### config.mk
export PLATFORM = asap7
export DESIGN_NAME = pmem_arbiter_flat
export DESIGN_NICKNAME = d
export VERILOG_FILES = /design/src/rtl/pmem_arbiter_if.sv /design/src/rtl/pmem_arbiter.sv /design/src/flat_wrapper.sv
export SDC_FILE = /design/constraint.sdc
export NUM_CORES = 1
export LEC_CHECK = 0
export ABC_AREA = 1
export BUFFER_PORTS_ARGS = -buffer_cell BUFx2_ASAP7_75t_R
export CAP_MARGIN = 20
export CORE_AREA = 1 1 23.2 23.4
export CORNER = WC
export DETAILED_ROUTE_END_ITERATION = 10
export DIE_AREA = 0 0 24.2 24.4
export PLACE_DENSITY = 0.64
export SLEW_MARGIN = 20
export SYNTH_ARGS = -nofsm -noshare
export SYNTH_HDL_FRONTEND = slang
export SYNTH_SLANG_ARGS = --single-unit
### constraint.sdc
# times in ps, capacitances in fF
create_clock -name clk -period 320 [get_ports clk]
set_input_delay 96 -clock clk [delete_from_list [all_inputs] [get_ports clk]]
set_output_delay 96 -clock clk [all_outputs]
set_load 5 [all_outputs]
### src/rtl/pmem_arbiter_if.sv
// Client-side and pmem-side bus bundle for the pmem arbiter.
// The arbiter takes the slave view; clients plus memory take the master view.
interface pmem_arbiter_if #(
    parameter int NUM_PORTS  = 2,
    parameter int ADDR_WIDTH = 16,
    parameter int LINE_WIDTH = 128
);
    logic [NUM_PORTS-1:0]            cli_read;
    logic [NUM_PORTS-1:0]            cli_write;
    logic [NUM_PORTS*ADDR_WIDTH-1:0] cli_address;
    logic [NUM_PORTS*LINE_WIDTH-1:0] cli_wdata;
    logic [NUM_PORTS-1:0]            cli_resp;
    logic [LINE_WIDTH-1:0]           cli_rdata;
    logic                            pmem_resp;
    logic [LINE_WIDTH-1:0]           pmem_rdata;
    logic                            pmem_read;
    logic                            pmem_write;
    logic [ADDR_WIDTH-1:0]           pmem_address;
    logic [LINE_WIDTH-1:0]           pmem_wdata;

    modport slave (
        input  cli_read, cli_write, cli_address, cli_wdata,
        input  pmem_resp, pmem_rdata,
        output cli_resp, cli_rdata,
        output pmem_read, pmem_write, pmem_address, pmem_wdata
    );

    modport master (
        output cli_read, cli_write, cli_address, cli_wdata,
        output pmem_resp, pmem_rdata,
        input  cli_resp, cli_rdata,
        input  pmem_read, pmem_write, pmem_address, pmem_wdata
    );
endinterface

### src/rtl/pmem_arbiter.sv
// Round-robin N-client arbiter in front of the single physical memory port.
// One transaction in flight; the winning request is latched at grant.
module pmem_arbiter #(
    parameter int NUM_PORTS  = 2,
    parameter int ADDR_WIDTH = 16,
    parameter int LINE_WIDTH = 128
) (
    input  logic          clk,
    input  logic          rst_n,
    pmem_arbiter_if.slave bus
);
    localparam int IDX_W = (NUM_PORTS > 1) ? $clog2(NUM_PORTS) : 1;

    typedef enum logic [1:0] {
        S_IDLE = 2'd0,
        S_BUSY = 2'd1,
        S_DONE = 2'd2
    } state_t;

    state_t                r_state;
    state_t                w_state_nxt;
    logic [IDX_W-1:0]      r_last_grant;
    logic                  r_is_write;
    logic [ADDR_WIDTH-1:0] r_addr;
    logic [LINE_WIDTH-1:0] r_wdata;

    logic [NUM_PORTS-1:0]  w_req;
    logic                  w_found;
    logic [IDX_W-1:0]      w_pick;
    logic                  w_pick_write;
    logic [ADDR_WIDTH-1:0] w_pick_addr;
    logic [LINE_WIDTH-1:0] w_pick_wdata;
    logic                  w_take;

    assign w_req  = bus.cli_read | bus.cli_write;
    assign w_take = (r_state == S_IDLE) && w_found;

    // Round-robin pick: indices above the last grant first, then wrap around.
    always_comb begin
        w_found = 1'b0;
        w_pick  = r_last_grant;
        for (int i = 0; i < NUM_PORTS; i++) begin
            if (!w_found && w_req[i] && (IDX_W'(i) > r_last_grant)) begin
                w_found = 1'b1;
                w_pick  = IDX_W'(i);
            end
        end
        for (int i = 0; i < NUM_PORTS; i++) begin
            if (!w_found && w_req[i] && (IDX_W'(i) <= r_last_grant)) begin
                w_found = 1'b1;
                w_pick  = IDX_W'(i);
            end
        end
    end

    // Select the picked client's op, address and line; write wins over read.
    always_comb begin
        w_pick_write = 1'b0;
        w_pick_addr  = '0;
        w_pick_wdata = '0;
        for (int i = 0; i < NUM_PORTS; i++) begin
            if (IDX_W'(i) == w_pick) begin
                w_pick_write = bus.cli_write[i];
                w_pick_addr  = bus.cli_address[i*ADDR_WIDTH +: ADDR_WIDTH];
                w_pick_wdata = bus.cli_wdata[i*LINE_WIDTH +: LINE_WIDTH];
            end
        end
    end

    // State register.
    always_ff @(posedge clk or negedge rst_n) begin
        if (!rst_n) begin
            r_state <= S_IDLE;
        end else begin
            r_state <= w_state_nxt;
        end
    end

    // Next state, pmem strobes and the completion pulse to the granted client.
    always_comb begin
        w_state_nxt    = r_state;
        bus.pmem_read  = 1'b0;
        bus.pmem_write = 1'b0;
        bus.cli_resp   = '0;
        unique case (r_state)
            S_IDLE: begin
                if (w_found) begin
                    w_state_nxt = S_BUSY;
                end
            end
            S_BUSY: begin
                bus.pmem_read  = ~r_is_write;
                bus.pmem_write = r_is_write;
                for (int i = 0; i < NUM_PORTS; i++) begin
                    bus.cli_resp[i] = bus.pmem_resp &&
                                      (IDX_W'(i) == r_last_grant);
                end
                if (bus.pmem_resp) begin
                    w_state_nxt = S_DONE;
                end
            end
            S_DONE: begin
                w_state_nxt = S_IDLE;
            end
            default: begin
                w_state_nxt = S_IDLE;
            end
        endcase
    end

    // Latch the winning request and move the priority pointer at grant.
    always_ff @(posedge clk or negedge rst_n) begin
        if (!rst_n) begin
            r_last_grant <= IDX_W'(NUM_PORTS - 1);
            r_is_write   <= 1'b0;
            r_addr       <= '0;
            r_wdata      <= '0;
        end else if (w_take) begin
            r_last_grant <= w_pick;
            r_is_write   <= w_pick_write;
            r_addr       <= w_pick_addr;
            r_wdata      <= w_pick_wdata;
        end
    end

    assign bus.pmem_address = r_addr;
    assign bus.pmem_wdata   = r_wdata;
    assign bus.cli_rdata    = bus.pmem_rdata;

endmodule

### src/flat_wrapper.sv
// flat-port wrapper written by rule: the top's interface ports become plain ports
module pmem_arbiter_flat 
#(
    parameter int NUM_PORTS  = 2,
    parameter int ADDR_WIDTH = 16,
    parameter int LINE_WIDTH = 128
)
  (clk, rst_n, bus_cli_read, bus_cli_write, bus_cli_address, bus_cli_wdata, bus_pmem_resp, bus_pmem_rdata, bus_cli_resp, bus_cli_rdata, bus_pmem_read, bus_pmem_write, bus_pmem_address, bus_pmem_wdata);
  pmem_arbiter_if #(.NUM_PORTS(NUM_PORTS), .ADDR_WIDTH(ADDR_WIDTH), .LINE_WIDTH(LINE_WIDTH)) bus_i ();
  input  logic clk;
  input  logic rst_n;
  input wire logic [$bits(bus_i.cli_read)-1:0] bus_cli_read;
  input wire logic [$bits(bus_i.cli_write)-1:0] bus_cli_write;
  input wire logic [$bits(bus_i.cli_address)-1:0] bus_cli_address;
  input wire logic [$bits(bus_i.cli_wdata)-1:0] bus_cli_wdata;
  input wire logic [$bits(bus_i.pmem_resp)-1:0] bus_pmem_resp;
  input wire logic [$bits(bus_i.pmem_rdata)-1:0] bus_pmem_rdata;
  output wire logic [$bits(bus_i.cli_resp)-1:0] bus_cli_resp;
  output wire logic [$bits(bus_i.cli_rdata)-1:0] bus_cli_rdata;
  output wire logic [$bits(bus_i.pmem_read)-1:0] bus_pmem_read;
  output wire logic [$bits(bus_i.pmem_write)-1:0] bus_pmem_write;
  output wire logic [$bits(bus_i.pmem_address)-1:0] bus_pmem_address;
  output wire logic [$bits(bus_i.pmem_wdata)-1:0] bus_pmem_wdata;
  assign bus_i.cli_read = bus_cli_read;
  assign bus_i.cli_write = bus_cli_write;
  assign bus_i.cli_address = bus_cli_address;
  assign bus_i.cli_wdata = bus_cli_wdata;
  assign bus_i.pmem_resp = bus_pmem_resp;
  assign bus_i.pmem_rdata = bus_pmem_rdata;
  assign bus_cli_resp = bus_i.cli_resp;
  assign bus_cli_rdata = bus_i.cli_rdata;
  assign bus_pmem_read = bus_i.pmem_read;
  assign bus_pmem_write = bus_i.pmem_write;
  assign bus_pmem_address = bus_i.pmem_address;
  assign bus_pmem_wdata = bus_i.pmem_wdata;
  pmem_arbiter #(.NUM_PORTS(NUM_PORTS), .ADDR_WIDTH(ADDR_WIDTH), .LINE_WIDTH(LINE_WIDTH)) u_core (.clk(clk), .rst_n(rst_n), .bus(bus_i));
endmodule
==> flow_results.xml, run 1 <==
<?xml version="1.0" encoding="UTF-8"?>
<metrics>
  <group name="outcome">
    <metric name="run_status" unit="">finished, violations left</metric>
    <metric name="violations" unit="">setup timing</metric>
  </group>
  <group name="sta">
    <metric name="hold_ws" unit="ps">5.880</metric>
    <metric name="worstMarginPinSlew" unit="ps">133.0</metric>
    <metric name="min_period_over_period" unit="">1.404</metric>
    <metric name="rsz0062_at_grt" unit="">yes</metric>
    <metric name="slew_headroom" unit="">0.5844</metric>
    <metric name="clock-skew-final" unit="ps">13.06</metric>
    <metric name="hold_viol" unit="">0</metric>
    <metric name="postLayoutSetupSlackWorst" unit="ps">-129.4</metric>
    <metric name="finalWorstPathRequiredPeriod" unit="ps">449.4</metric>
    <metric name="setup-violations-final" unit="">295</metric>
    <metric name="timing.final.max_slew_violations" unit="">0</metric>
    <metric name="fmax" unit="GHz">2.225</metric>
  </group>
  <group name="power">
    <metric name="cellLeakagePower" unit="nW">2956</metric>
    <metric name="share_comb_of_total_power" unit="">0.709</metric>
    <metric name="intPower" unit="mW">2.745</metric>
    <metric name="p_per_area" unit="nW/um^2">19630</metric>
    <metric name="p_sw" unit="mW">2.098</metric>
    <metric name="netSwitchingFraction" unit="">0.4330</metric>
    <metric name="power.clock.fraction" unit="">0.109</metric>
    <metric name="p_total" unit="mW">4.846</metric>
    <metric name="vdd_drop_max" unit="mV">7.268</metric>
    <metric name="seq_power_share" unit="">0.182</metric>
  </group>
  <group name="layout">
    <metric name="proportion_of_layout_cells_with_a_drive_suffix_above_1" unit="">0.5492</metric>
    <metric name="area.growth.synth_to_final" unit="%">62.31</metric>
    <metric name="antenna_cells" unit="">0</metric>
    <metric name="finalCoreUtilization" unit="">0.5035</metric>
    <metric name="final_net_count" unit="">2402</metric>
    <metric name="final_cell_area" unit="um^2">246.8</metric>
  </group>
  <group name="grt">
    <metric name="maximum_number_of_pins_on_one_net_before_global_route_repair" unit="">37</metric>
    <metric name="grt_util_all_layers" unit="">0.1020</metric>
    <metric name="global_route_wire_length_before_repair" unit="um">7399</metric>
    <metric name="grt_overflow" unit="">0</metric>
    <metric name="via_count_of_the_first_global_routing_pass" unit="">13350</metric>
  </group>
  <group name="critical_path">
    <metric name="required_time_worst_endpoint" unit="ps">224</metric>
    <metric name="worst_ep_arrival_time" unit="ps">353</metric>
    <metric name="critical_path.startpoint" unit="">u_core.r_state[0]</metric>
    <metric name="worstReg2RegStart" unit="">u_core.r_last_grant</metric>
    <metric name="timing.critical_path.from_type" unit="">flip-flop</metric>
    <metric name="worstSetupEndpointType" unit="">output pin</metric>
    <metric name="crit_path_max_fanout" unit="">3</metric>
    <metric name="setup.worst_path.class" unit="">flip-flop to output pin</metric>
  </group>
  <group name="route">
    <metric name="drc" unit="">0</metric>
    <metric name="firstDrtPassIters" unit="">4</metric>
    <metric name="avgRoutedWirePerCell" unit="um">2.438</metric>
    <metric name="finalWirelength" unit="um">5256</metric>
    <metric name="m2Wirelength" unit="um">1676</metric>
    <metric name="routed-via-count" unit="">14360</metric>
    <metric name="m3_wirelength" unit="um">2446</metric>
    <metric name="detailroute.wirelength.m4" unit="um">704</metric>
    <metric name="ant_nets" unit="">0</metric>
    <metric name="drt-vias-per-instance" unit="">6.660</metric>
    <metric name="drt_iter0_drc" unit="">161</metric>
  </group>
  <group name="synthesis">
    <metric name="yosys.area.top_type" unit="">DFFASRHQNx1_ASAP7_75t_R</metric>
    <metric name="post-synth-top-count-cell" unit="">OAI21x1_ASAP7_75t_R</metric>
    <metric name="syn_inst" unit="">1124</metric>
    <metric name="post-synth-top-area-fraction" unit="">0.3689</metric>
    <metric name="ys_top_cells_by_area" unit="">DFFASRHQNx1_ASAP7_75t_R, OAI21x1_ASAP7_75t_R, AOI21x1_ASAP7_75t_R, BUFx2_ASAP7_75t_R, INVx1_ASAP7_75t_R</metric>
    <metric name="synth-seq-area-share" unit="">0.3689</metric>
    <metric name="ys_async_sr_fraction" unit="">1.000</metric>
    <metric name="yosys-top-cells-count" unit="">OAI21x1_ASAP7_75t_R, BUFx2_ASAP7_75t_R, INVx1_ASAP7_75t_R</metric>
    <metric name="synth.avg_cell_area" unit="um^2">0.1353</metric>
    <metric name="synth_seq_cells" unit="">148</metric>
    <metric name="synth.lib_cells_used.distinct" unit="">19</metric>
    <metric name="yosys_most_used_dff" unit="">DFFASRHQNx1_ASAP7_75t_R</metric>
    <metric name="warnings_from_yosys" unit="">1</metric>
    <metric name="mappedNetlistArea" unit="um^2">152.1</metric>
  </group>
  <group name="die">
    <metric name="core_region_area" unit="um^2">490.2</metric>
    <metric name="floorplan.die.width" unit="um">24.20</metric>
    <metric name="design.portCount" unit="">699</metric>
    <metric name="row_count" unit="">82</metric>
    <metric name="die_height" unit="um">24.40</metric>
    <metric name="start_util" unit="">0.3102</metric>
    <metric name="die-area" unit="um^2">590.5</metric>
  </group>
  <group name="min_path">
    <metric name="hold_start" unit="">bus_cli_wdata[174]</metric>
    <metric name="hold_class" unit="">input pin to flip-flop</metric>
  </group>
  <group name="cts">
    <metric name="num_cts_buffers" unit="">17</metric>
    <metric name="clk_pin_slew" unit="ps">20</metric>
    <metric name="worstSkewPairLatency" unit="ps">122</metric>
    <metric name="cts.root.buffer_cell" unit="">BUFx8_ASAP7_75t_R</metric>
    <metric name="clk_path_buf_depth" unit="">2</metric>
    <metric name="clock_sink_count" unit="">148</metric>
    <metric name="htree_num_levels" unit="">4</metric>
    <metric name="tritoncts_clock_tree" unit="">done</metric>
  </group>
  <group name="placement">
    <metric name="gp_congestion" unit="">0.5754</metric>
    <metric name="dpl.hpwl" unit="um">3817</metric>
    <metric name="input_output_buffers" unit="">442</metric>
    <metric name="dpl-instance-area" unit="um^2">190.7</metric>
    <metric name="place_worst_setup_slack" unit="ps">-64.28</metric>
  </group>
  <group name="run">
    <metric name="max_cap_check_violation_count" unit="">0</metric>
  </group>
</metrics>
[layer usage]
metal / track usage / vias to the layer above
M1: - / 5155
M2: 0.2064 / 7542
M3: 0.1922 / 1161
M4: 0.05227 / 374
M5: 0.04424 / 124
M6: 0.01516 / 2
M7: 0 / -
[sequential cells by signal, summed over array words and instances, names as in the netlist]
signal	cells
u_core.bus.pmem_address	16
u_core.r_is_write	1
u_core.r_last_grant	1
u_core.r_state	2
u_core.bus.pmem_wdata	128
[repair_timing]
item / in CTS / in global routing
hold endpoints to repair: 69 / 51
setup endpoints to repair: 294 / 295
pin swaps: 8 / 57
resized for setup: 637 / 112
cloned: 8 / 17
setup buffers: 122 / 102
hold buffers: 45 / 57
[worst paths after layout]
kind | slack, ps | to | cells past startpoint
min | 6 | u_core.bus.pmem_wdata[46] | 3
max reg2reg | -86 | u_core.bus.pmem_wdata[45] | 10
max in group asynchronous | 180 | u_core.bus.pmem_wdata[51] | 3
min reg2reg | 99 | u_core.bus.pmem_address[8] | 3
min in group asynchronous | 10 | u_core.bus.pmem_wdata[39] | 2
max | -129 | bus_cli_resp[0] | 4
[power by group through the flow]
stage          Sequential [mW]  Clock [mW]  Combinational [mW]
5_1_grt                  0.892       0.552                3.57
2_1_floorplan            0.840           0                1.91
3_3_place_gp             0.845           0                2.35
6_report                 0.881       0.530                3.43
3_5_place_dp             0.847           0                2.37
4_1_cts                  0.881       0.534                3.05
[critical path, stage by stage (launching register included)]
cell	delay (ps)
DFFASRHQNx1_ASAP7_75t_R	93
INVx1_ASAP7_75t_R	25
AND3x2_ASAP7_75t_R	53
AND2x4_ASAP7_75t_R	33
BUFx6f_ASAP7_75t_R	27
[cell families after synthesis]
logic type	Yosys count	share of synthesized area
compound gates	583	0.4468
other cells	1	0.0002876
simple gates	16	0.01045
buf+inv	376	0.1735
flops	148	0.3689
[cells in the final DEF, fill, tap and decap left out]
cell type / Yosys / final
AND2x4_ASAP7_75t_R: 0 / 3
NAND3x1_ASAP7_75t_R: 1 / 1
INVx3_ASAP7_75t_R: 0 / 4
BUFx16f_ASAP7_75t_R: 0 / 16
AND3x2_ASAP7_75t_R: 0 / 1
BUFx2_ASAP7_75t_R: 187 / 619
BUFx12f_ASAP7_75t_R: 13 / 66
BUFx3_ASAP7_75t_R: 17 / 30
BUFx10_ASAP7_75t_R: 0 / 2
OAI21x1_ASAP7_75t_R: 435 / 435
AND3x1_ASAP7_75t_R: 3 / 2
INVx1_ASAP7_75t_R: 149 / 13
AOI21x1_ASAP7_75t_R: 146 / 146
NAND2x1_ASAP7_75t_R: 2 / 1
DFFASRHQNx1_ASAP7_75t_R: 148 / 148
BUFx4f_ASAP7_75t_R: 1 / 5
INVx2_ASAP7_75t_R: 1 / 137
INVx4_ASAP7_75t_R: 0 / 3
AO21x1_ASAP7_75t_R: 2 / 2
INVx6_ASAP7_75t_R: 0 / 2
INVx5_ASAP7_75t_R: 0 / 1
BUFx6f_ASAP7_75t_R: 8 / 192
BUFx5_ASAP7_75t_R: 0 / 4
BUFx8_ASAP7_75t_R: 0 / 3
NOR2x1_ASAP7_75t_R: 3 / 2
AND2x2_ASAP7_75t_R: 5 / 2
NAND2x2_ASAP7_75t_R: 1 / 2
TIEHIx1_ASAP7_75t_R: 1 / 148
NOR2x2_ASAP7_75t_R: 1 / 2
[cell type report]
cell class                      instances  area [um^2]
Clock inverter                         10       0.8894
Clock buffer                           22        6.007
Multi-Input combinational cell        599        69.84
Sequential cell                       148        56.10
Fill cell                            2104        243.4
Timing Repair Buffer                  915        94.17
Tap cell                              164        4.782
Inverter                              150        8.558
Tie cell                              148        6.474
[through the flow]
stage | std cells | TNS, ps
4_1_cts | 1986 | -12413
6_report | 2156 | -15801
5_1_grt | 2156 | -20127
3_5_place_dp | 1779 | -8331
2_1_floorplan | 1271 | -4713
3_3_place_gp | 1779 | -8413
No activity file was read; power rests on OpenSTA's default activity.
==> run 2, diff against run 1 <==
Settings changed: ABC_AREA 1 to not set, CORE_AREA 1 1 23.2 23.4 to 1 1 22.8 23, DIE_AREA 0 0 24.2 24.4 to 0 0 23.8 24, PLACE_DENSITY 0.64 to 0.67.
==> flow_results.xml, run 2 <==
<?xml version="1.0" encoding="UTF-8"?>
<metrics>
  <group name="outcome">
    <metric name="run_status" unit="">finished, violations left</metric>
    <metric name="violations" unit="">setup timing</metric>
  </group>
  <group name="die">
    <metric name="start_util" unit="">0.3264</metric>
    <metric name="core_region_area" unit="um^2">475.9</metric>
    <metric name="floorplan.die.width" unit="um">23.80</metric>
    <metric name="die-area" unit="um^2">571.2</metric>
    <metric name="die_height" unit="um">24</metric>
    <metric name="row_count" unit="">81</metric>
    <metric name="design.portCount" unit="">699</metric>
  </group>
  <group name="power">
    <metric name="vdd_drop_max" unit="mV">10.93</metric>
    <metric name="p_per_area" unit="nW/um^2">16920</metric>
    <metric name="p_total" unit="mW">4.123</metric>
    <metric name="cellLeakagePower" unit="nW">2474</metric>
  </group>
  <group name="sta">
    <metric name="min_period_over_period" unit="">1.394</metric>
    <metric name="clock-skew-final" unit="ps">7.657</metric>
    <metric name="hold_viol" unit="">0</metric>
    <metric name="postLayoutSetupSlackWorst" unit="ps">-126.0</metric>
    <metric name="slew_headroom" unit="">0.4093</metric>
    <metric name="finalWorstPathRequiredPeriod" unit="ps">446.0</metric>
    <metric name="rsz0062_at_grt" unit="">yes</metric>
    <metric name="hold_ws" unit="ps">3.512</metric>
    <metric name="timing.final.max_slew_violations" unit="">0</metric>
    <metric name="fmax" unit="GHz">2.242</metric>
    <metric name="setup-violations-final" unit="">294</metric>
    <metric name="worstMarginPinSlew" unit="ps">189.0</metric>
  </group>
  <group name="synthesis">
    <metric name="yosys_most_used_dff" unit="">DFFASRHQNx1_ASAP7_75t_R</metric>
    <metric name="post_synth_and_or_nand_nor_area_fraction" unit="">0.1970</metric>
    <metric name="syn_inst" unit="">1293</metric>
    <metric name="synth.lib_cells_used.distinct" unit="">22</metric>
    <metric name="synth.avg_cell_area" unit="um^2">0.1201</metric>
    <metric name="synth_comb_area_leader" unit="">buffers and inverters</metric>
    <metric name="synth-seq-area-share" unit="">0.3611</metric>
    <metric name="synthAdderAreaFrac" unit="">0</metric>
    <metric name="post-synth-top-area-fraction" unit="">0.3611</metric>
    <metric name="synth_seq_cells" unit="">148</metric>
    <metric name="ys_top_cells_by_area" unit="">DFFASRHQNx1_ASAP7_75t_R, AOI221x1_ASAP7_75t_R, INVx1_ASAP7_75t_R, BUFx2_ASAP7_75t_R, AND5x1_ASAP7_75t_R</metric>
    <metric name="yosys-top-cells-count" unit="">INVx1_ASAP7_75t_R, BUFx2_ASAP7_75t_R, DFFASRHQNx1_ASAP7_75t_R</metric>
    <metric name="warnings_from_yosys" unit="">1</metric>
    <metric name="ys_async_sr_fraction" unit="">1.000</metric>
    <metric name="post-synth-top-count-cell" unit="">INVx1_ASAP7_75t_R</metric>
    <metric name="yosys.area.top_type" unit="">DFFASRHQNx1_ASAP7_75t_R</metric>
    <metric name="synth_compound_gate_area_share" unit="">0.1947</metric>
    <metric name="synth-xor-area-share" unit="">0</metric>
    <metric name="mappedNetlistArea" unit="um^2">155.4</metric>
  </group>
  <group name="critical_path">
    <metric name="slowest_delay" unit="ps">94</metric>
    <metric name="critical_path.cell_chain" unit="">INVx1 &gt; AND3x2 &gt; AND2x4 &gt; BUFx6f</metric>
    <metric name="worstRegToRegCells" unit="">8</metric>
    <metric name="crit_slowest_cell" unit="">DFFASRHQNx1_ASAP7_75t_R</metric>
    <metric name="crit_path_max_fanout" unit="">3</metric>
    <metric name="timing.rr.end" unit="">u_core.bus.pmem_wdata[23]</metric>
    <metric name="r2r_slack" unit="ps">-102</metric>
    <metric name="worstReg2RegStart" unit="">u_core.r_last_grant</metric>
    <metric name="worstSetupEndpointType" unit="">output pin</metric>
    <metric name="worst_ep_arrival_time" unit="ps">350</metric>
    <metric name="setup.worst_path.class" unit="">flip-flop to output pin</metric>
    <metric name="timing.critical_path.from_type" unit="">flip-flop</metric>
    <metric name="required_time_worst_endpoint" unit="ps">224</metric>
  </group>
  <group name="route">
    <metric name="drc" unit="">0</metric>
    <metric name="finalWirelength" unit="um">5738</metric>
    <metric name="firstDrtPassIters" unit="">4</metric>
    <metric name="avgRoutedWirePerCell" unit="um">2.669</metric>
    <metric name="detailroute.wirelength.m4" unit="um">855</metric>
    <metric name="routed-via-count" unit="">15610</metric>
    <metric name="drt-vias-per-instance" unit="">7.258</metric>
    <metric name="m2Wirelength" unit="um">1861</metric>
    <metric name="m3_wirelength" unit="um">2582</metric>
    <metric name="drt_iter0_drc" unit="">500</metric>
    <metric name="ant_nets" unit="">0</metric>
  </group>
  <group name="layout">
    <metric name="finalCoreUtilization" unit="">0.5118</metric>
    <metric name="largest_register_ffs" unit="">128</metric>
    <metric name="final_net_count" unit="">2398</metric>
    <metric name="antenna_cells" unit="">0</metric>
    <metric name="most_frequent_standard_cell_in_the_layout_excluding_fill_and_tap_cells" unit="">BUFx2_ASAP7_75t_R</metric>
    <metric name="proportion_of_layout_cells_with_a_drive_suffix_above_1" unit="">0.4577</metric>
    <metric name="area.growth.synth_to_final" unit="%">56.80</metric>
    <metric name="layout.cells.most_common_list" unit="">BUFx2_ASAP7_75t_R, INVx1_ASAP7_75t_R, BUFx3_ASAP7_75t_R</metric>
  </group>
  <group name="grt">
    <metric name="grt_overflow" unit="">0</metric>
    <metric name="global_route_wire_length_before_repair" unit="um">8166</metric>
    <metric name="grt_util_all_layers" unit="">0.1129</metric>
    <metric name="maximum_number_of_pins_on_one_net_before_global_route_repair" unit="">45</metric>
    <metric name="via_count_of_the_first_global_routing_pass" unit="">14420</metric>
  </group>
  <group name="cts">
    <metric name="num_cts_buffers" unit="">17</metric>
    <metric name="clk_pin_slew" unit="ps">20</metric>
    <metric name="clk_path_buf_depth" unit="">2</metric>
    <metric name="tritoncts_clock_tree" unit="">done</metric>
    <metric name="worstSkewPairLatency" unit="ps">115</metric>
    <metric name="cts.root.buffer_cell" unit="">BUFx8_ASAP7_75t_R</metric>
    <metric name="clock_sink_count" unit="">148</metric>
    <metric name="htree_num_levels" unit="">4</metric>
  </group>
  <group name="placement">
    <metric name="gp_congestion" unit="">0.5715</metric>
    <metric name="dpl.hpwl" unit="um">3680</metric>
    <metric name="place_worst_setup_slack" unit="ps">-112.8</metric>
    <metric name="input_output_buffers" unit="">442</metric>
  </group>
  <group name="min_path">
    <metric name="hold_class" unit="">input pin to async pin</metric>
  </group>
  <group name="run">
    <metric name="max_cap_check_violation_count" unit="">0</metric>
  </group>
</metrics>
==> run 2: cell count changes after synthesis, sizes merged, moves of 2 or more <==
cell	change
AOI221	+144
INV	+286
NOR2	-3
OAI21	-434
AND3	+144
AND5	+144
BUF	+30
AOI21	-146
OA21	+2
==> run 2: kinds of logic after synthesis <==
group,Yosys count
AO/OA/AOI/OAI,151
buffers and inverters,692
flip-flops,148
other,1
AND/OR/NAND/NOR,301
==> run 2: layout make-up <==
type | count | area [um^2]
multi-input cells | 452 | 77.65
well taps | 162 | 4.724
fillers | 1982 | 232.3
tie cells | 148 | 6.474
clock inverters | 6 | 0.4811
repair buffers | 772 | 72.36
clock buffers | 26 | 6.707
inverters | 436 | 19.09
flip-flops and latches | 148 | 56.10
==> run 2: through the flow <==
| step | TNS, ps | cell area, um^2 | cells |
|---|---|---|---|
| 2_1_floorplan | -5589 | 164.1 | 1440 |
| 3_3_place_gp | -14096 | 191.6 | 1892 |
| 3_5_place_dp | -14510 | 191.6 | 1892 |
| 4_1_cts | -19723 | 234.3 | 2099 |
| 5_1_grt | -22279 | 243.6 | 2150 |
| 6_report | -19134 | 243.6 | 2150 |
==> run 2: worst max-delay path by stage <==
| stage | start | endpoint | slack (ps) | cells past startpoint |
|---|---|---|---|---|
| finish | u_core.r_state[0] | bus_cli_resp[0] | -126 | 4 |
| global route | u_core.r_state[0] | bus_pmem_write | -145 | 4 |
| CTS | u_core.r_state[0] | bus_pmem_write | -134 | 4 |
| detailed placement | bus_cli_write[0] | u_core.bus.pmem_wdata[91] | -113 | 6 |
| global placement | bus_cli_write[0] | u_core.bus.pmem_wdata[78] | -105 | 6 |
| floorplan | u_core.r_last_grant | u_core.r_last_grant | -48 | 6 |
==> run 2: what timing repair did <==
| action | in CTS | in global routing |
|---|---|---|
| endpoints found under the setup margin | 294 | 294 |
| hold buffers | 1 | 0 |
| setup buffers | 147 | 62 |
| pin swaps | 64 | 37 |
| gates resized for setup | 363 | 52 |
| gates cloned | 29 | 0 |
| hold endpoints to repair | 29 | 0 |
==> run 2: critical path: cells and delay by family, from the launching register on <==
family	cells	cell delay [ps]
flip-flops	1	94
AND/OR/NAND/NOR	2	85
buffers and inverters	2	54
==> run 2: layer usage <==
layer  GRT usage  vias to the layer above  part of all wire
M7             0                        -                 0
M6       0.01238                       10             0.010
M5       0.04810                      108             0.066
M4       0.05171                      383              0.15
M3        0.2083                     1553              0.45
M2        0.2436                     8115              0.32
M1             -                     5436                 -
==> run 2: report_power, final <==
group / internal, mW / total, mW / switching (mW) / leakage [nW]
clock network: 0.350 / 0.546 / 0.196 / 150
logic: 1.25 / 2.66 / 1.41 / 1930
registers: 0.785 / 0.917 / 0.132 / 395
==> run 3, diff against run 2 <==
Settings changed: CORE_AREA 1 1 22.8 23 to not set, CORE_ASPECT_RATIO set to 0.8, CORE_MARGIN set to 1, CORE_UTILIZATION set to 25, DIE_AREA 0 0 23.8 24 to not set, PLACE_DENSITY 0.67 to 0.55.
==> flow_results.xml, run 3 (synthesis results as in run 2) <==
<?xml version="1.0" encoding="UTF-8"?>
<metrics>
  <group name="outcome">
    <metric name="run_status" unit="">finished, violations left</metric>
    <metric name="violations" unit="">setup timing</metric>
  </group>
  <group name="placement">
    <metric name="gp_congestion" unit="">0.5690</metric>
    <metric name="input_output_buffers" unit="">442</metric>
    <metric name="dpl-instance-area" unit="um^2">194.0</metric>
    <metric name="dpl.hpwl" unit="um">3951</metric>
  </group>
  <group name="grt">
    <metric name="global_route_wire_length_before_repair" unit="um">8256</metric>
    <metric name="via_count_of_the_first_global_routing_pass" unit="">14620</metric>
    <metric name="maximum_number_of_pins_on_one_net_before_global_route_repair" unit="">39</metric>
    <metric name="grt_overflow" unit="">0</metric>
    <metric name="grt_util_all_layers" unit="">0.09168</metric>
  </group>
  <group name="critical_path">
    <metric name="crit_path_max_fanout" unit="">3</metric>
    <metric name="worstSetupEndpointType" unit="">output pin</metric>
    <metric name="timing.rr.end" unit="">u_core.bus.pmem_wdata[97]</metric>
    <metric name="worst_ep_arrival_time" unit="ps">366</metric>
    <metric name="timing.critical_path.from_type" unit="">flip-flop</metric>
    <metric name="r2r_slack" unit="ps">-117</metric>
    <metric name="worstRegToRegCells" unit="">10</metric>
    <metric name="required_time_worst_endpoint" unit="ps">224</metric>
    <metric name="worstReg2RegStart" unit="">u_core.r_last_grant</metric>
    <metric name="setup.worst_path.class" unit="">flip-flop to output pin</metric>
  </group>
  <group name="cts">
    <metric name="num_cts_buffers" unit="">17</metric>
    <metric name="htree_num_levels" unit="">4</metric>
    <metric name="tritoncts_clock_tree" unit="">done</metric>
    <metric name="clk_path_buf_depth" unit="">2</metric>
    <metric name="clk_pin_slew" unit="ps">21</metric>
    <metric name="clock_sink_count" unit="">148</metric>
    <metric name="cts.root.buffer_cell" unit="">BUFx8_ASAP7_75t_R</metric>
    <metric name="worstSkewPairLatency" unit="ps">133</metric>
  </group>
  <group name="sta">
    <metric name="rsz0062_at_grt" unit="">yes</metric>
    <metric name="fin_setup_tns" unit="ps">-22842</metric>
    <metric name="timing.final.max_slew_violations" unit="">0</metric>
    <metric name="setup-violations-final" unit="">294</metric>
    <metric name="finalWorstPathRequiredPeriod" unit="ps">462.4</metric>
    <metric name="worstMarginPinSlew" unit="ps">123.3</metric>
    <metric name="postLayoutSetupSlackWorst" unit="ps">-142.4</metric>
    <metric name="min_period_over_period" unit="">1.445</metric>
    <metric name="clock-skew-final" unit="ps">28.40</metric>
    <metric name="slew_headroom" unit="">0.6148</metric>
    <metric name="hold_viol" unit="">0</metric>
    <metric name="fmax" unit="GHz">2.163</metric>
  </group>
  <group name="layout">
    <metric name="most_frequent_standard_cell_in_the_layout_excluding_fill_and_tap_cells" unit="">BUFx2_ASAP7_75t_R</metric>
    <metric name="layout.area.seq" unit="um^2">56.10</metric>
    <metric name="final_cell_area" unit="um^2">252.5</metric>
    <metric name="antenna_cells" unit="">0</metric>
    <metric name="final_net_count" unit="">2425</metric>
    <metric name="area.growth.synth_to_final" unit="%">62.55</metric>
    <metric name="largest_register_ffs" unit="">128</metric>
    <metric name="layout.cells.most_common_list" unit="">BUFx2_ASAP7_75t_R, INVx1_ASAP7_75t_R, BUFx3_ASAP7_75t_R</metric>
    <metric name="filler_cells" unit="">2911</metric>
    <metric name="multiInputGateArea" unit="um^2">78.25</metric>
    <metric name="proportion_of_layout_cells_with_a_drive_suffix_above_1" unit="">0.4670</metric>
  </group>
  <group name="power">
    <metric name="power.clock.fraction" unit="">0.129</metric>
    <metric name="seq_power_share" unit="">0.214</metric>
    <metric name="p_sw" unit="mW">1.760</metric>
    <metric name="vdd_drop_max" unit="mV">6.235</metric>
    <metric name="share_comb_of_total_power" unit="">0.657</metric>
    <metric name="p_per_area" unit="nW/um^2">16940</metric>
    <metric name="netSwitchingFraction" unit="">0.4114</metric>
    <metric name="p_total" unit="mW">4.278</metric>
    <metric name="cellLeakagePower" unit="nW">2631</metric>
    <metric name="intPower" unit="mW">2.516</metric>
  </group>
  <group name="route">
    <metric name="m3_wirelength" unit="um">2571</metric>
    <metric name="firstDrtPassIters" unit="">4</metric>
    <metric name="drt_iter0_drc" unit="">290</metric>
    <metric name="drt-vias-per-instance" unit="">6.890</metric>
    <metric name="avgRoutedWirePerCell" unit="um">2.628</metric>
    <metric name="drc" unit="">0</metric>
    <metric name="finalWirelength" unit="um">5836</metric>
    <metric name="m2Wirelength" unit="um">2101</metric>
    <metric name="detailroute.wirelength.m4" unit="um">783</metric>
    <metric name="ant_nets" unit="">0</metric>
    <metric name="routed-via-count" unit="">15300</metric>
  </group>
  <group name="die">
    <metric name="die-area" unit="um^2">725.7</metric>
    <metric name="floorplan.die.width" unit="um">29.87</metric>
    <metric name="start_util" unit="">0.2523</metric>
    <metric name="core_region_area" unit="um^2">615.7</metric>
    <metric name="row_count" unit="">82</metric>
    <metric name="die_height" unit="um">24.30</metric>
    <metric name="design.portCount" unit="">699</metric>
  </group>
  <group name="run">
    <metric name="max_cap_check_violation_count" unit="">0</metric>
  </group>
  <group name="min_path">
    <metric name="hold_class" unit="">input pin to async pin</metric>
  </group>
</metrics>
-- run 3: cell count changes in the layout (fill, tap and decap cells not counted), sizes merged --
cell,delta
BUF,+28
INV,-1
-- run 3: power by group through the flow --
stage / combinational, mW / clock, mW / sequential, mW
6_report: 2.81 / 0.551 / 0.916
5_1_grt: 2.92 / 0.574 / 0.926
4_1_cts: 2.57 / 0.558 / 0.917
3_5_place_dp: 1.94 / 0 / 0.947
3_3_place_gp: 1.92 / 0 / 0.953
2_1_floorplan: 1.47 / 0 / 0.915
-- run 3: stage by stage --
step / setup slack [ps] / utilization / instances / hold WS [ps]
5_1_grt: -155.6 / 0.4101 / 2221 / 2.898
4_1_cts: -129.8 / 0.3876 / 2142 / 2.014
6_report: -142.4 / 0.4101 / 2221 / 7.955
3_3_place_gp: -120.3 / 0.3152 / 1949 / 95.16
3_5_place_dp: -119.0 / 0.3152 / 1949 / 94.28
2_1_floorplan: -48.15 / - / 1440 / 53.16
-- run 3: area by class of cell --
cell class	count	area share
tie cells	148	0.02564
well taps	206	0.02379
inverters	436	0.07552
flip-flops and latches	148	0.2222
clock inverters	5	0.001732
clock buffers	27	0.02667
multi-input cells	452	0.3099
repair buffers	799	0.3146
-- run 3: worst max-delay path by stage --
stage                        startpoint                           to  slack [ps]  cells past startpoint
detailed placement      bus_cli_read[1]  u_core.bus.pmem_address[13]        -119                      6
CTS                   u_core.r_state[0]              bus_cli_resp[1]        -130                      4
global route          u_core.r_state[0]               bus_pmem_write        -156                      4
finish                u_core.r_state[0]               bus_pmem_write        -142                      4
floorplan           u_core.r_last_grant          u_core.r_last_grant         -48                      6
global placement        bus_cli_read[1]  u_core.bus.pmem_address[13]        -120                      6
-- run 3: critical path, cell delays in order, from the launching register on --
cell and delay (ps):
DFFASRHQNx1_ASAP7_75t_R 94, INVx1_ASAP7_75t_R 26, BUFx2_ASAP7_75t_R 35, AND3x1_ASAP7_75t_R 40, BUFx3_ASAP7_75t_R 38
-- run 3: layer usage --
layer,track usage,up-vias,share of wire
M1,-,5490,-
M2,0.2018,8030,0.36
M3,0.1663,1263,0.44
M4,0.04942,354,0.13
M5,0.02595,162,0.048
M6,0.01527,4,0.017
M7,0,-,0
-- run 3: timing repair --
action / 4_1_cts / 5_1_grt
resized for setup: 389 / 100
endpoints found under the hold margin: 21 / 13
setup buffers: 138 / 78
setup endpoints to repair: 294 / 294
hold buffers: 2 / 1
cloned: 23 / 13
pin swaps: 71 / 46
